$ cat config.mk
export PLATFORM = asap7
export DESIGN_NAME = beat_ctrl
export DESIGN_NICKNAME = d
export VERILOG_FILES = /design/src/rtl/beat_ctrl.sv
export SDC_FILE = /design/constraint.sdc
export NUM_CORES = 1
export LEC_CHECK = 0
export ABC_AREA = 1
export BUFFER_PORTS_ARGS = -buffer_cell BUFx4_ASAP7_75t_R
export CAP_MARGIN = 0
export CORE_MARGIN = 1.2
export CORE_UTILIZATION = 50
export CORNER = BC
export CTS_CLUSTER_DIAMETER = 10
export DETAILED_ROUTE_END_ITERATION = 16
export MAX_ROUTING_LAYER = M5
export PLACE_DENSITY = 0.7
export REMOVE_ABC_BUFFERS = 1
export SLEW_MARGIN = 30
export SYNTH_ARGS = -nofsm -noshare
export SYNTH_HDL_FRONTEND = slang
export SYNTH_SLANG_ARGS = --single-unit
$ cat constraint.sdc
# times in ps, capacitances in fF
create_clock -name clk -period 420 [get_ports clk]
set_clock_uncertainty 10 [all_clocks]
set_input_delay 63 -clock clk [delete_from_list [all_inputs] [get_ports clk]]
set_output_delay 63 -clock clk [all_outputs]
set_load 2 [all_outputs]
$ cat src/rtl/beat_ctrl.sv
// Purpose : multi-cycle CPU sequencer; emits one-hot beats t0..t3 and arbitrates the shared memory bus (fetch / execute).
// Latency : all outputs registered; minimum instruction is 5 cycles (IF,T0,T1,T2,T3), IF and T2 stretch on bus_ready.
// Backpr. : bus_ready low holds the current bus command; WAIT_LIMIT consecutive waits trap into ERR until reset.
// Ports   : run/halt_req control, pc + ex_* requests in; t0..t3 beats, bus_rd/bus_wr/bus_addr/bus_owner,
//           running, sticky bus_err and retired-instruction count out. rst is asynchronous active-low.
module beat_ctrl #(
    parameter int AW         = 16,
    parameter int WAIT_LIMIT = 15,
    parameter int CNT_W      = 16
) (
    input  logic             clk,
    input  logic             rst,
    input  logic             run,
    input  logic             halt_req,
    input  logic [AW-1:0]    pc,
    input  logic             ex_mem_req,
    input  logic             ex_mem_we,
    input  logic [AW-1:0]    ex_addr,
    input  logic             bus_ready,
    output logic             t0,
    output logic             t1,
    output logic             t2,
    output logic             t3,
    output logic             bus_rd,
    output logic             bus_wr,
    output logic [AW-1:0]    bus_addr,
    output logic             bus_owner,
    output logic             running,
    output logic             bus_err,
    output logic [CNT_W-1:0] retired
);

    typedef enum logic [2:0] {
        S_IDLE = 3'd0,
        S_IF   = 3'd1,
        S_T0   = 3'd2,
        S_T1   = 3'd3,
        S_T2   = 3'd4,
        S_T3   = 3'd5,
        S_ERR  = 3'd6
    } state_t;

    // WAIT_LIMIT is bounded to 255, so an 8-bit wait counter always suffices.
    localparam int             WCW      = 8;
    localparam logic [WCW-1:0] WAIT_MAX = WCW'(WAIT_LIMIT);

    state_t            state_q, state_d;
    logic [WCW-1:0]    wait_q, wait_d, wait_inc;
    logic              req_q, req_d;
    logic              we_q, we_d;
    logic [AW-1:0]     addr_q, addr_d;
    logic              cmd_ex;

    logic              t0_q, t0_d, t1_q, t1_d, t2_q, t2_d, t3_q, t3_d;
    logic              bus_rd_q, bus_rd_d, bus_wr_q, bus_wr_d;
    logic [AW-1:0]     bus_addr_q, bus_addr_d;
    logic              bus_owner_q, bus_owner_d;
    logic              running_q, running_d;
    logic              bus_err_q, bus_err_d;
    logic [CNT_W-1:0]  retired_q, retired_d;

    always_comb begin
        state_d  = state_q;
        wait_d   = wait_q;
        req_d    = req_q;
        we_d     = we_q;
        addr_d   = addr_q;
        wait_inc = wait_q + WCW'(1);

        case (state_q)
            S_IDLE: begin
                if (run) state_d = S_IF;
            end
            S_IF: begin
                if (bus_ready) begin
                    state_d = S_T0;
                    wait_d  = '0;
                end else begin
                    wait_d = wait_inc;
                    if (wait_inc == WAIT_MAX) state_d = S_ERR;
                end
            end
            S_T0: state_d = S_T1;
            S_T1: begin
                req_d   = ex_mem_req;
                we_d    = ex_mem_we;
                addr_d  = ex_addr;
                state_d = S_T2;
            end
            S_T2: begin
                if (!req_q) begin
                    state_d = S_T3;
                end else if (bus_ready) begin
                    state_d = S_T3;
                    wait_d  = '0;
                end else begin
                    wait_d = wait_inc;
                    if (wait_inc == WAIT_MAX) state_d = S_ERR;
                end
            end
            S_T3:    state_d = halt_req ? S_IDLE : S_IF;
            S_ERR:   state_d = S_ERR;
            default: state_d = S_IDLE;
        endcase

        // Outputs are decoded from the next state so the registered copies line up with the state they describe.
        // The T2 command uses req_d/addr_d so a request latched at the T1->T2 edge is on the bus in the first T2 cycle.
        cmd_ex      = (state_d == S_T2) && req_d;
        t0_d        = (state_d == S_T0);
        t1_d        = (state_d == S_T1);
        t2_d        = (state_d == S_T2);
        t3_d        = (state_d == S_T3);
        bus_rd_d    = (state_d == S_IF) || (cmd_ex && !we_d);
        bus_wr_d    = cmd_ex && we_d;
        bus_owner_d = cmd_ex;
        bus_addr_d  = (state_d == S_IF) ? pc : (cmd_ex ? addr_d : '0);
        running_d   = (state_d != S_IDLE) && (state_d != S_ERR);
        bus_err_d   = (state_d == S_ERR);
        retired_d   = (state_q == S_T3) ? retired_q + CNT_W'(1) : retired_q;
    end

    always_ff @(posedge clk or negedge rst) begin
        if (!rst) begin
            state_q     <= S_IDLE;
            wait_q      <= '0;
            req_q       <= 1'b0;
            we_q        <= 1'b0;
            addr_q      <= '0;
            t0_q        <= 1'b0;
            t1_q        <= 1'b0;
            t2_q        <= 1'b0;
            t3_q        <= 1'b0;
            bus_rd_q    <= 1'b0;
            bus_wr_q    <= 1'b0;
            bus_addr_q  <= '0;
            bus_owner_q <= 1'b0;
            running_q   <= 1'b0;
            bus_err_q   <= 1'b0;
            retired_q   <= '0;
        end else begin
            state_q     <= state_d;
            wait_q      <= wait_d;
            req_q       <= req_d;
            we_q        <= we_d;
            addr_q      <= addr_d;
            t0_q        <= t0_d;
            t1_q        <= t1_d;
            t2_q        <= t2_d;
            t3_q        <= t3_d;
            bus_rd_q    <= bus_rd_d;
            bus_wr_q    <= bus_wr_d;
            bus_addr_q  <= bus_addr_d;
            bus_owner_q <= bus_owner_d;
            running_q   <= running_d;
            bus_err_q   <= bus_err_d;
            retired_q   <= retired_d;
        end
    end

    assign t0        = t0_q;
    assign t1        = t1_q;
    assign t2        = t2_q;
    assign t3        = t3_q;
    assign bus_rd    = bus_rd_q;
    assign bus_wr    = bus_wr_q;
    assign bus_addr  = bus_addr_q;
    assign bus_owner = bus_owner_q;
    assign running   = running_q;
    assign bus_err   = bus_err_q;
    assign retired   = retired_q;

endmodule

After elaboration in Yosys (flattened, before gate mapping)
Cells that the tools add are included.
{ "totals": {"regBits": 70, "inputBits": 39, "out_inout_bits": 41, "word_cells": 58} }
{ "classes": {"add_sub_neg": 2, "n_eq_ne": 15, "n_mux": 15, "n_reduce_logical": 10} }
{ "op_table": {"columns": ["op", "n"], "rows": [
  ["$mux W16", 3],
  ["$pmux W3 S7", 1],
  ["$eq A3 B3 Y1 const B", 6],
  ["$add A16 B1 Y16 const B", 1],
  ["$mux W8", 2],
  ["$pmux W8 S2", 1],
  ["$mux W3", 5],
  ["$eq A3 B2 Y1 const B", 4],
  ["$add A8 B1 Y8 const B", 1],
  ["$eq A8 B4 Y1 const B", 1],
  ["$eq A3 B1 Y1 const B", 2],
  ["$logic_and A1 B1 Y1", 4],
  ["$logic_not A3 Y1", 1],
  ["$mux W1", 3],
  ["$ne A3 B3 Y1 const B", 1],
  ["$reduce_bool A3 Y1", 1],
  ["$ne A2 B2 Y1 const B", 1],
  ["$reduce_and A2 Y1", 1],
  ["$reduce_bool A2 Y1", 1],
  ["$logic_not A1 Y1", 1],
  ["$logic_or A1 B1 Y1", 1]
]} }

Depth between registers and ports, before layout
Gate-level depths: netlist of the first run.
{ "depth": {"ltp_word": 10, "depth_mapped": 13, "ltp_nobuf": 12} }

Worst setup path before layout of the first run
No wires, ideal clock.
{ "synth_path": {"path_kind": "register to register", "startpoint": "register state_q[0]", "endpoint": "register retired_q[8] (netlist: retired[8])", "setup_time_ps": 14.7, "arrival_time_ps": 235.5, "required_time_ps": 395.3, "setup_slack_ps": 159.8, "path_stages_with_launch": 12, "path_buffers": 1, "period_less_slack_ps": 260.2, "path_cell_list": "DFFASRHQNx1 INVx1 AND3x1 BUFx3 AND2x2 AND3x1 AND2x2 NAND2x1 NOR2x1 NAND2x1 NOR2x1 XOR2x2"} }
{ "synth_via": {"elab_chain_len": 1} }
{ "synth_rtl": {"columns": ["item", "line", "text"], "rows": [
  ["start: declaration", "47", "state_t state_q, state_d;"],
  ["start signal: assignment", "141", "state_q <= state_d;"],
  ["$eq A3 B3 Y1", "119", "retired_d = (state_q == S_T3) ? retired_q + CNT_W'(1) : retired_q;"],
  ["end signal: assignment", "156", "retired_q <= retired_d;"],
  ["end: declaration", "60", "logic [CNT_W-1:0] retired_q, retired_d;"]
]} }
No other way between the ends.
A chain may end at the register's enable or synchronous reset.

Final worst setup path of the first run
{ "layout_path": {"startpoint": "register state_q[0]", "endpoint": "register bus_addr_q[14] (netlist: bus_addr[14])"} }
{ "layout_via": {"word_cells_on_any_way": 20, "cone_classes": "eq/ne (8); mux (10); reduce/logical (2)"} }
{ "layout_lines": {"columns": ["item", "line", "text"], "rows": [
  ["$eq A3 B3 Y1 (tied with other cells)", "70", "case (state_q)"],
  ["$pmux W3 S7 *", "70", null],
  ["via state_d[2]", "47", null],
  ["$eq A3 B3 Y1", "108", "cmd_ex = (state_d == S_T2) && req_d;"],
  ["$logic_and A1 B1 Y1", "108", null],
  ["$mux W16", "116", "bus_addr_d = (state_d == S_IF) ? pc : (cmd_ex ? addr_d : '0);"],
  ["$mux W16 *", "116", null],
  ["via bus_addr_d[14]", "56", "logic [AW-1:0] bus_addr_q, bus_addr_d;"],
  ["end signal: assignment", "152", "bus_addr_q <= bus_addr_d;"],
  ["end: declaration", "56", null]
]} }
Mark *: on every way through the listed nets, which the timed path passes. The rest lies on a longest branch.

==> impl_metrics.csv, run 1 <==
group,metric,value,unit
die,die_h,12.6,um
cells_and_area,drive_gt1_share,32.5,%
die,coreArea,101,sq um
power_and_ir_drop,ir_worst_vdd,0.00577,V
power_and_ir_drop,p_seq_share,34.5,%
grt,grt_pass1_wl,1460,um
route,firstDrtPassIters,4,
power_and_ir_drop,p_per_area,16000,nW/um^2
worst_setup_path,crit_type,"reg2reg",
route,routed_wl,861,um
route,drtIter0Drc,69,
worst_setup_path,critPathLaunch,"state_q[0]$_DFF_PN0_",
die,start_util,51.4,%
clock_network,holdBufCountCts,0,
synth,yosys_warnings,1,
placed_design,dp.final_hpwl,672,um
timing,tightest_slew,135,ps
synth,yosys.area_share.simple,19.9,%
synth,synth-seq-area-share,50.9,%
cells_and_area,final_cell_mix,"INVx1, BUFx4, DFFASRHQNx1, TIEHIx1, NAND2x1",
clock_network,htree_num_levels,3,
status,status,"completed",
power_and_ir_drop,internal_power,669,uW
worst_setup_path,critPathArrivalTime,326,ps
synth,synthesis.area,52.1,sq um
clock_network,cts-root-buf,"BUFx2",
synth,synth-compound-area-share,13.7,%
route,wl_per_cell,1.44,um
job,cap_violations,0,
worst_setup_path,cp-end-kind,"register",
grt,grt_max_degree,71,
clock_network,cts_setup_buffers,0,
cells_and_area,n_antenna_cell,0,
route,vias_per_cell,5.44,
clock_network,clk_pin_slew,26,ps
route,route.antenna.remaining_nets,0,
synth,syn_area_per_cell,0.142,sq um
route,routed-via-count,3248,
power_and_ir_drop,combinationalPowerShare,48.0,%
power_and_ir_drop,p_leak,31.8,nW
die,die_area,159,sq um
timing,fin_tns_setup,0,ps
cells_and_area,nNetsFinal,557,
grt,grt_overflow,0,
worst_hold_path,hp-class,"in2reg",
timing,worst_slack,115,ps
route,drcViolationCount,0,
grt,grt_pass1_vias,3265,
synth,synth_comb_area_leader,"simple AND/OR/NAND/NOR gates",
timing,setup_viol_count_final,0,
timing,relSlewSlack,57.7,%
worst_setup_path,start_kind,"register",
worst_hold_path,hp-start,"pc[0]",
timing,fin_crit,305,ps
power_and_ir_drop,p_sw,392,uW
die,die_w,12.6,um
placed_design,port_buffers,79,
placed_design,pre_cts_ws,119,ps
clock_network,clk_latency,46,ps
power_and_ir_drop,p_total,1.06,mW
placed_design,place.gp.congestion,0.617,
power_and_ir_drop,clock_power_share,17.5,%
timing,grt_setup_unrepaired,"false",
timing,fmax,3.28,GHz
synth,synth_cells,368,
worst_setup_path,r2r-start,"state_q[0]$_DFF_PN0_",
power_and_ir_drop,switching_share,36.9,%
die,io_pins,80,
timing,hold_violations,0,
cells_and_area,syn_to_final_growth,26.9,%
worst_setup_path,crit_fanout,20,
cells_and_area,final_common_cell,"INVx1",
cells_and_area,stdcell_count,597,
clock_network,cts_resized,0,
clock_network,cts.path.max_buffers,2,
clock_network,cts_tree,"built",
synth,synth.distinct_cells,35,
synth,synth_adder_area_share,0,%
timing,final-max-slew-violation-count,0,
clock_network,cts_buffers,9,
die,num_rows,37,
worst_setup_path,critPathRequiredTime,441,ps
grt,grt_use_total,9.11,%
timing,finalCritPeriodShare,72.5,%
synth,synthXorXnorAreaFrac,4.31,%
placed_design,dp_cells,581,
synth,ys_ff_latch,70,
clock_network,cts.sinks,70,
[cell type report]
cell class	count	area, sq um
Sequential cell	70	26.5
Multi-Input combinational cell	183	19.8
Timing Repair Buffer	80	8.15
Tap cell	74	2.16
Fill cell	597	35.3
Clock inverter	1	0.0729
Inverter	104	4.62
Tie cell	70	3.06
Clock buffer	15	1.74
[layer usage]
layer,GRT usage [%],routed length (um),vias to the layer above
M7,-,0,-
M2,14.9,336,1722
M6,-,0,0
M5,2.76,38,0
M4,3.19,74,44
M1,-,-,1318
M3,13.7,412,164
[cells in the mapped netlist]
master       count  area share [%]
AND3x4           1            0.39
INVx1          102             8.6
BUFx3            2            0.34
XOR2x2          14             4.3
OAI21x1         21             4.7
BUFx6f           2            0.56
AND2x6           1            0.34
NOR2x2           2            0.56
OA211x2          2            0.45
INVx2            1            0.11
TIEHIx1          1           0.084
NAND3x2          1            0.56
AO21x1          13             2.2
NAND2x2          2            0.56
AND2x2           5            0.84
AND4x2           2            0.45
NAND3x1          4             1.2
OR2x2           17             2.9
BUFx2            4            0.56
AO22x1           2            0.50
NAND2x1         27             4.5
BUFx12f          1            0.50
AND3x1           7             1.2
DFFASRHQNx1     70              51
AO32x1           1            0.22
AND4x1           1            0.20
OA21x2          23             4.5
OR3x1            1            0.17
NOR2x1          26             4.4
OR2x4            1            0.22
INVx5            1            0.20
NOR3x1           3            0.92
BUFx5            1            0.22
AOI21x1          5             1.1
NOR3x2           1            0.56
[metrics by stage]
stage / utilization, % / hold WS (ps) / cell area, sq um
final: 65.2 / 22.8 / 66.1
after floorplan: - / 28.2 / 54.0
after detailed placement: 63.4 / 30.4 / 64.3
after global placement: 63.4 / 29.1 / 64.3
after CTS: 65.2 / 21.1 / 66.1
after global routing: 65.2 / 18.5 / 66.1
[power groups by stage]
stage | combinational [mW] | sequential, mW | clock [mW]
2_1_floorplan | 0.388 | 0.369 | 0
3_3_place_gp | 0.508 | 0.373 | 0
3_5_place_dp | 0.513 | 0.374 | 0
4_1_cts | 0.514 | 0.367 | 0.189
5_1_grt | 0.536 | 0.371 | 0.196
6_report | 0.509 | 0.366 | 0.186
[cells by family (layout without fill, tap and decap cells)]
group | Yosys count | count (layout)
AO/OA/AOI/OAI | 67 | 67
other | 1 | 70
buffers and inverters | 114 | 200
XOR/XNOR | 14 | 14
AND/OR/NAND/NOR | 102 | 102
flip-flops | 70 | 70
[registers in the layout (all words and copies together) (netlist names)]
name and cells:
addr_q 16, bus_addr 16, retired 16, wait_q 8
state_q 3, bus_err 1, bus_owner 1, bus_rd 1
bus_wr 1, req_q 1, running 1, t0 1
t1 1, t2 1, t3 1, we_q 1
[final timing paths]
path                                           to  slack (ps)  depth (start not counted)
max                        bus_addr[14]$_DFF_PN0_         115                          8
min                         bus_addr[0]$_DFF_PN0_          23                          3
max reg2reg                bus_addr[14]$_DFF_PN0_         115                          8
min reg2reg                retired[2]$_DFFE_PN0P_          30                          1
max in group asynchronous   bus_addr[1]$_DFF_PN0_         338                          1
min in group asynchronous   wait_q[0]$_DFFE_PN0P_          25                          1
[worst max-delay path, stage by stage (launching register included)]
cell         delay [ps]
DFFASRHQNx1          57
INVx1                23
AND3x1               22
BUFx3                25
INVx1                47
AND3x4               45
INVx5                 8
NAND3x2              28
OAI21x1              16
Power figures use the tool's default switching activity.
==> run 2, diff against run 1 <==
Clock period 420 ps to 310 ps, I/O delays scaled along.
==> impl_metrics.csv, run 2 (same netlist as run 1, synthesis figures left out) <==
group,metric,value,unit
status,status,"completed",
worst_setup_path,cp-end-kind,"register",
die,die_w,12.6,um
cells_and_area,drive_gt1_share,32.6,%
worst_setup_path,ff2ff_setup_slack,35,ps
route,routed_wl,860,um
job,cap_violations,0,
timing,fmax,3.64,GHz
die,io_pins,80,
route,wl_per_cell,1.44,um
power_and_ir_drop,p_leak,31.5,nW
worst_setup_path,critPathRequiredTime,340,ps
clock_network,cts_buffers,9,
timing,worst_slack,35.4,ps
worst_setup_path,critPathLaunch,"wait_q[0]$_DFFE_PN0P_",
route,vias_per_cell,5.44,
die,die_area,159,sq um
timing,finalCritPeriodShare,88.6,%
worst_setup_path,path_delay_family,"simple AND/OR/NAND/NOR gates",
grt,grt_max_degree,71,
clock_network,clk_latency,45,ps
grt,grt_pass1_vias,3247,
placed_design,dp_cells,583,
die,start_util,51.4,%
worst_setup_path,crit_top_cell,"OAI21x1",
worst_setup_path,r2r-start,"wait_q[0]$_DFFE_PN0P_",
worst_setup_path,crit_type,"reg2reg",
cells_and_area,nNetsFinal,560,
clock_network,cts-root-buf,"BUFx2",
worst_setup_path,crit_buf_inv,0,
route,route.antenna.remaining_nets,0,
clock_network,cts_tree,"built",
die,num_rows,37,
timing,final-max-slew-violation-count,0,
timing,grt_setup_unrepaired,"false",
grt,grt_use_total,9.22,%
route,firstDrtPassIters,4,
cells_and_area,stdcell_count,598,
cells_and_area,stdcell_area,65.7,sq um
placed_design,pre_cts_ws,40.8,ps
grt,grt_overflow,0,
route,drcViolationCount,0,
worst_setup_path,cp_slowest_cell,"DFFASRHQNx1",
worst_hold_path,hp-class,"in2reg",
cells_and_area,final_cell_mix,"INVx1, BUFx4, DFFASRHQNx1, TIEHIx1, NAND2x1",
route,drtIter0Drc,75,
worst_setup_path,start_kind,"register",
worst_setup_path,cp_cell_sequence,"NOR2x2 > NAND2x2 > NOR2x2 > NAND2x2 > NOR2x1 > OAI21x1 > NAND2x1 > OAI21x1 > NOR3x2 > NAND3x2 > OAI21x1",
worst_setup_path,critPathArrivalTime,304,ps
clock_network,cts_resized,0,
cells_and_area,fillCellCount,596,
die,die_h,12.6,um
cells_and_area,final_core_util,64.8,%
cells_and_area,syn_to_final_growth,26.1,%
placed_design,placed_area,64.5,sq um
grt,grt_pass1_wl,1470,um
worst_setup_path,slowest_delay,58,ps
clock_network,htree_num_levels,3,
route,routed-via-count,3255,
die,coreArea,101,sq um
clock_network,clk_pin_slew,23,ps
timing,hold_violations,0,
clock_network,cts.sinks,70,
cells_and_area,n_antenna_cell,0,
timing,tightest_slew,187,ps
power_and_ir_drop,p_total,1.37,mW
timing,fin_tns_setup,0,ps
timing,fin_crit,275,ps
clock_network,cts.path.max_buffers,2,
placed_design,dp.final_hpwl,665,um
placed_design,place.gp.congestion,0.639,
timing,whs,6.89,ps
cells_and_area,final_common_cell,"INVx1",
placed_design,port_buffers,79,
timing,relSlewSlack,41.6,%
worst_hold_path,hp-start,"pc[12]",
power_and_ir_drop,ir_worst_vdd,0.00669,V
worst_setup_path,crit_fanout,19,
timing,setup_viol_count_final,0,
power_and_ir_drop,p_per_area,20900,nW/um^2
[run 2: cell count changes in the layout (fill, tap and decap cells not counted)]
| cell | previous run | this run |
|---|---|---|
| BUFx2 | 11 | 13 |
| BUFx12 | 4 | 1 |
| BUFx3 | 1 | 3 |
[run 2: layout make-up]
cell class | instances | area, sq um | share of cell area (%)
Sequential cell | 70 | 26.5 | 40.4
Inverter | 104 | 4.62 | 7.03
Timing Repair Buffer | 83 | 8.40 | 12.8
Tie cell | 70 | 3.06 | 4.66
Clock buffer | 13 | 1.11 | 1.69
Multi-Input combinational cell | 183 | 19.8 | 30.1
Clock inverter | 1 | 0.0729 | 0.111
Tap cell | 74 | 2.16 | 3.28
[run 2: report_power, final]
group / switching [mW] / internal (mW) / total (mW) / leakage (nW)
Sequential: 0.0522 / 0.444 / 0.496 / 7.52
Combinational: 0.363 / 0.330 / 0.694 / 23.1
Clock: 0.111 / 0.0741 / 0.185 / 0.799
Total: 0.526 / 0.849 / 1.37 / 31.5
[run 2: path summary, 6_finish.rpt]
path | to | cells past startpoint
max reg2reg | bus_addr[0]$_DFF_PN0_ | 11
max in group asynchronous | addr_q[1]$_DFF_PN0_ | 2
min in group asynchronous | wait_q[5]$_DFFE_PN0P_ | 2
min | bus_addr[12]$_DFF_PN0_ | 3
min reg2reg | retired[2]$_DFFE_PN0P_ | 1
max | bus_addr[0]$_DFF_PN0_ | 11
[run 2: worst reg2reg max path, stage by stage (launching register included)]
cell         delay, ps
DFFASRHQNx1         58
NOR2x2              20
NAND2x2             18
NOR2x2              13
NAND2x2             11
NOR2x1              10
OAI21x1             18
NAND2x1             10
OAI21x1             21
NOR3x2              19
NAND3x2             42
OAI21x1             20
[run 2: per-layer routing]
| metal | track usage, % | up-vias | routed length [um] |
|---|---|---|---|
| M7 | - | - | 0 |
| M6 | - | 0 | 0 |
| M5 | 3.03 | 0 | 37 |
| M4 | 2.92 | 46 | 67 |
| M3 | 13.4 | 151 | 415 |
| M2 | 15.6 | 1737 | 339 |
| M1 | - | 1321 | - |
[run 2: timing repair]
item / in CTS / in global routing
setup endpoints to repair: 0 / 0
endpoints found under the hold margin: 0 / 1
hold buffers: 0 / 1
setup buffers: 0 / 0
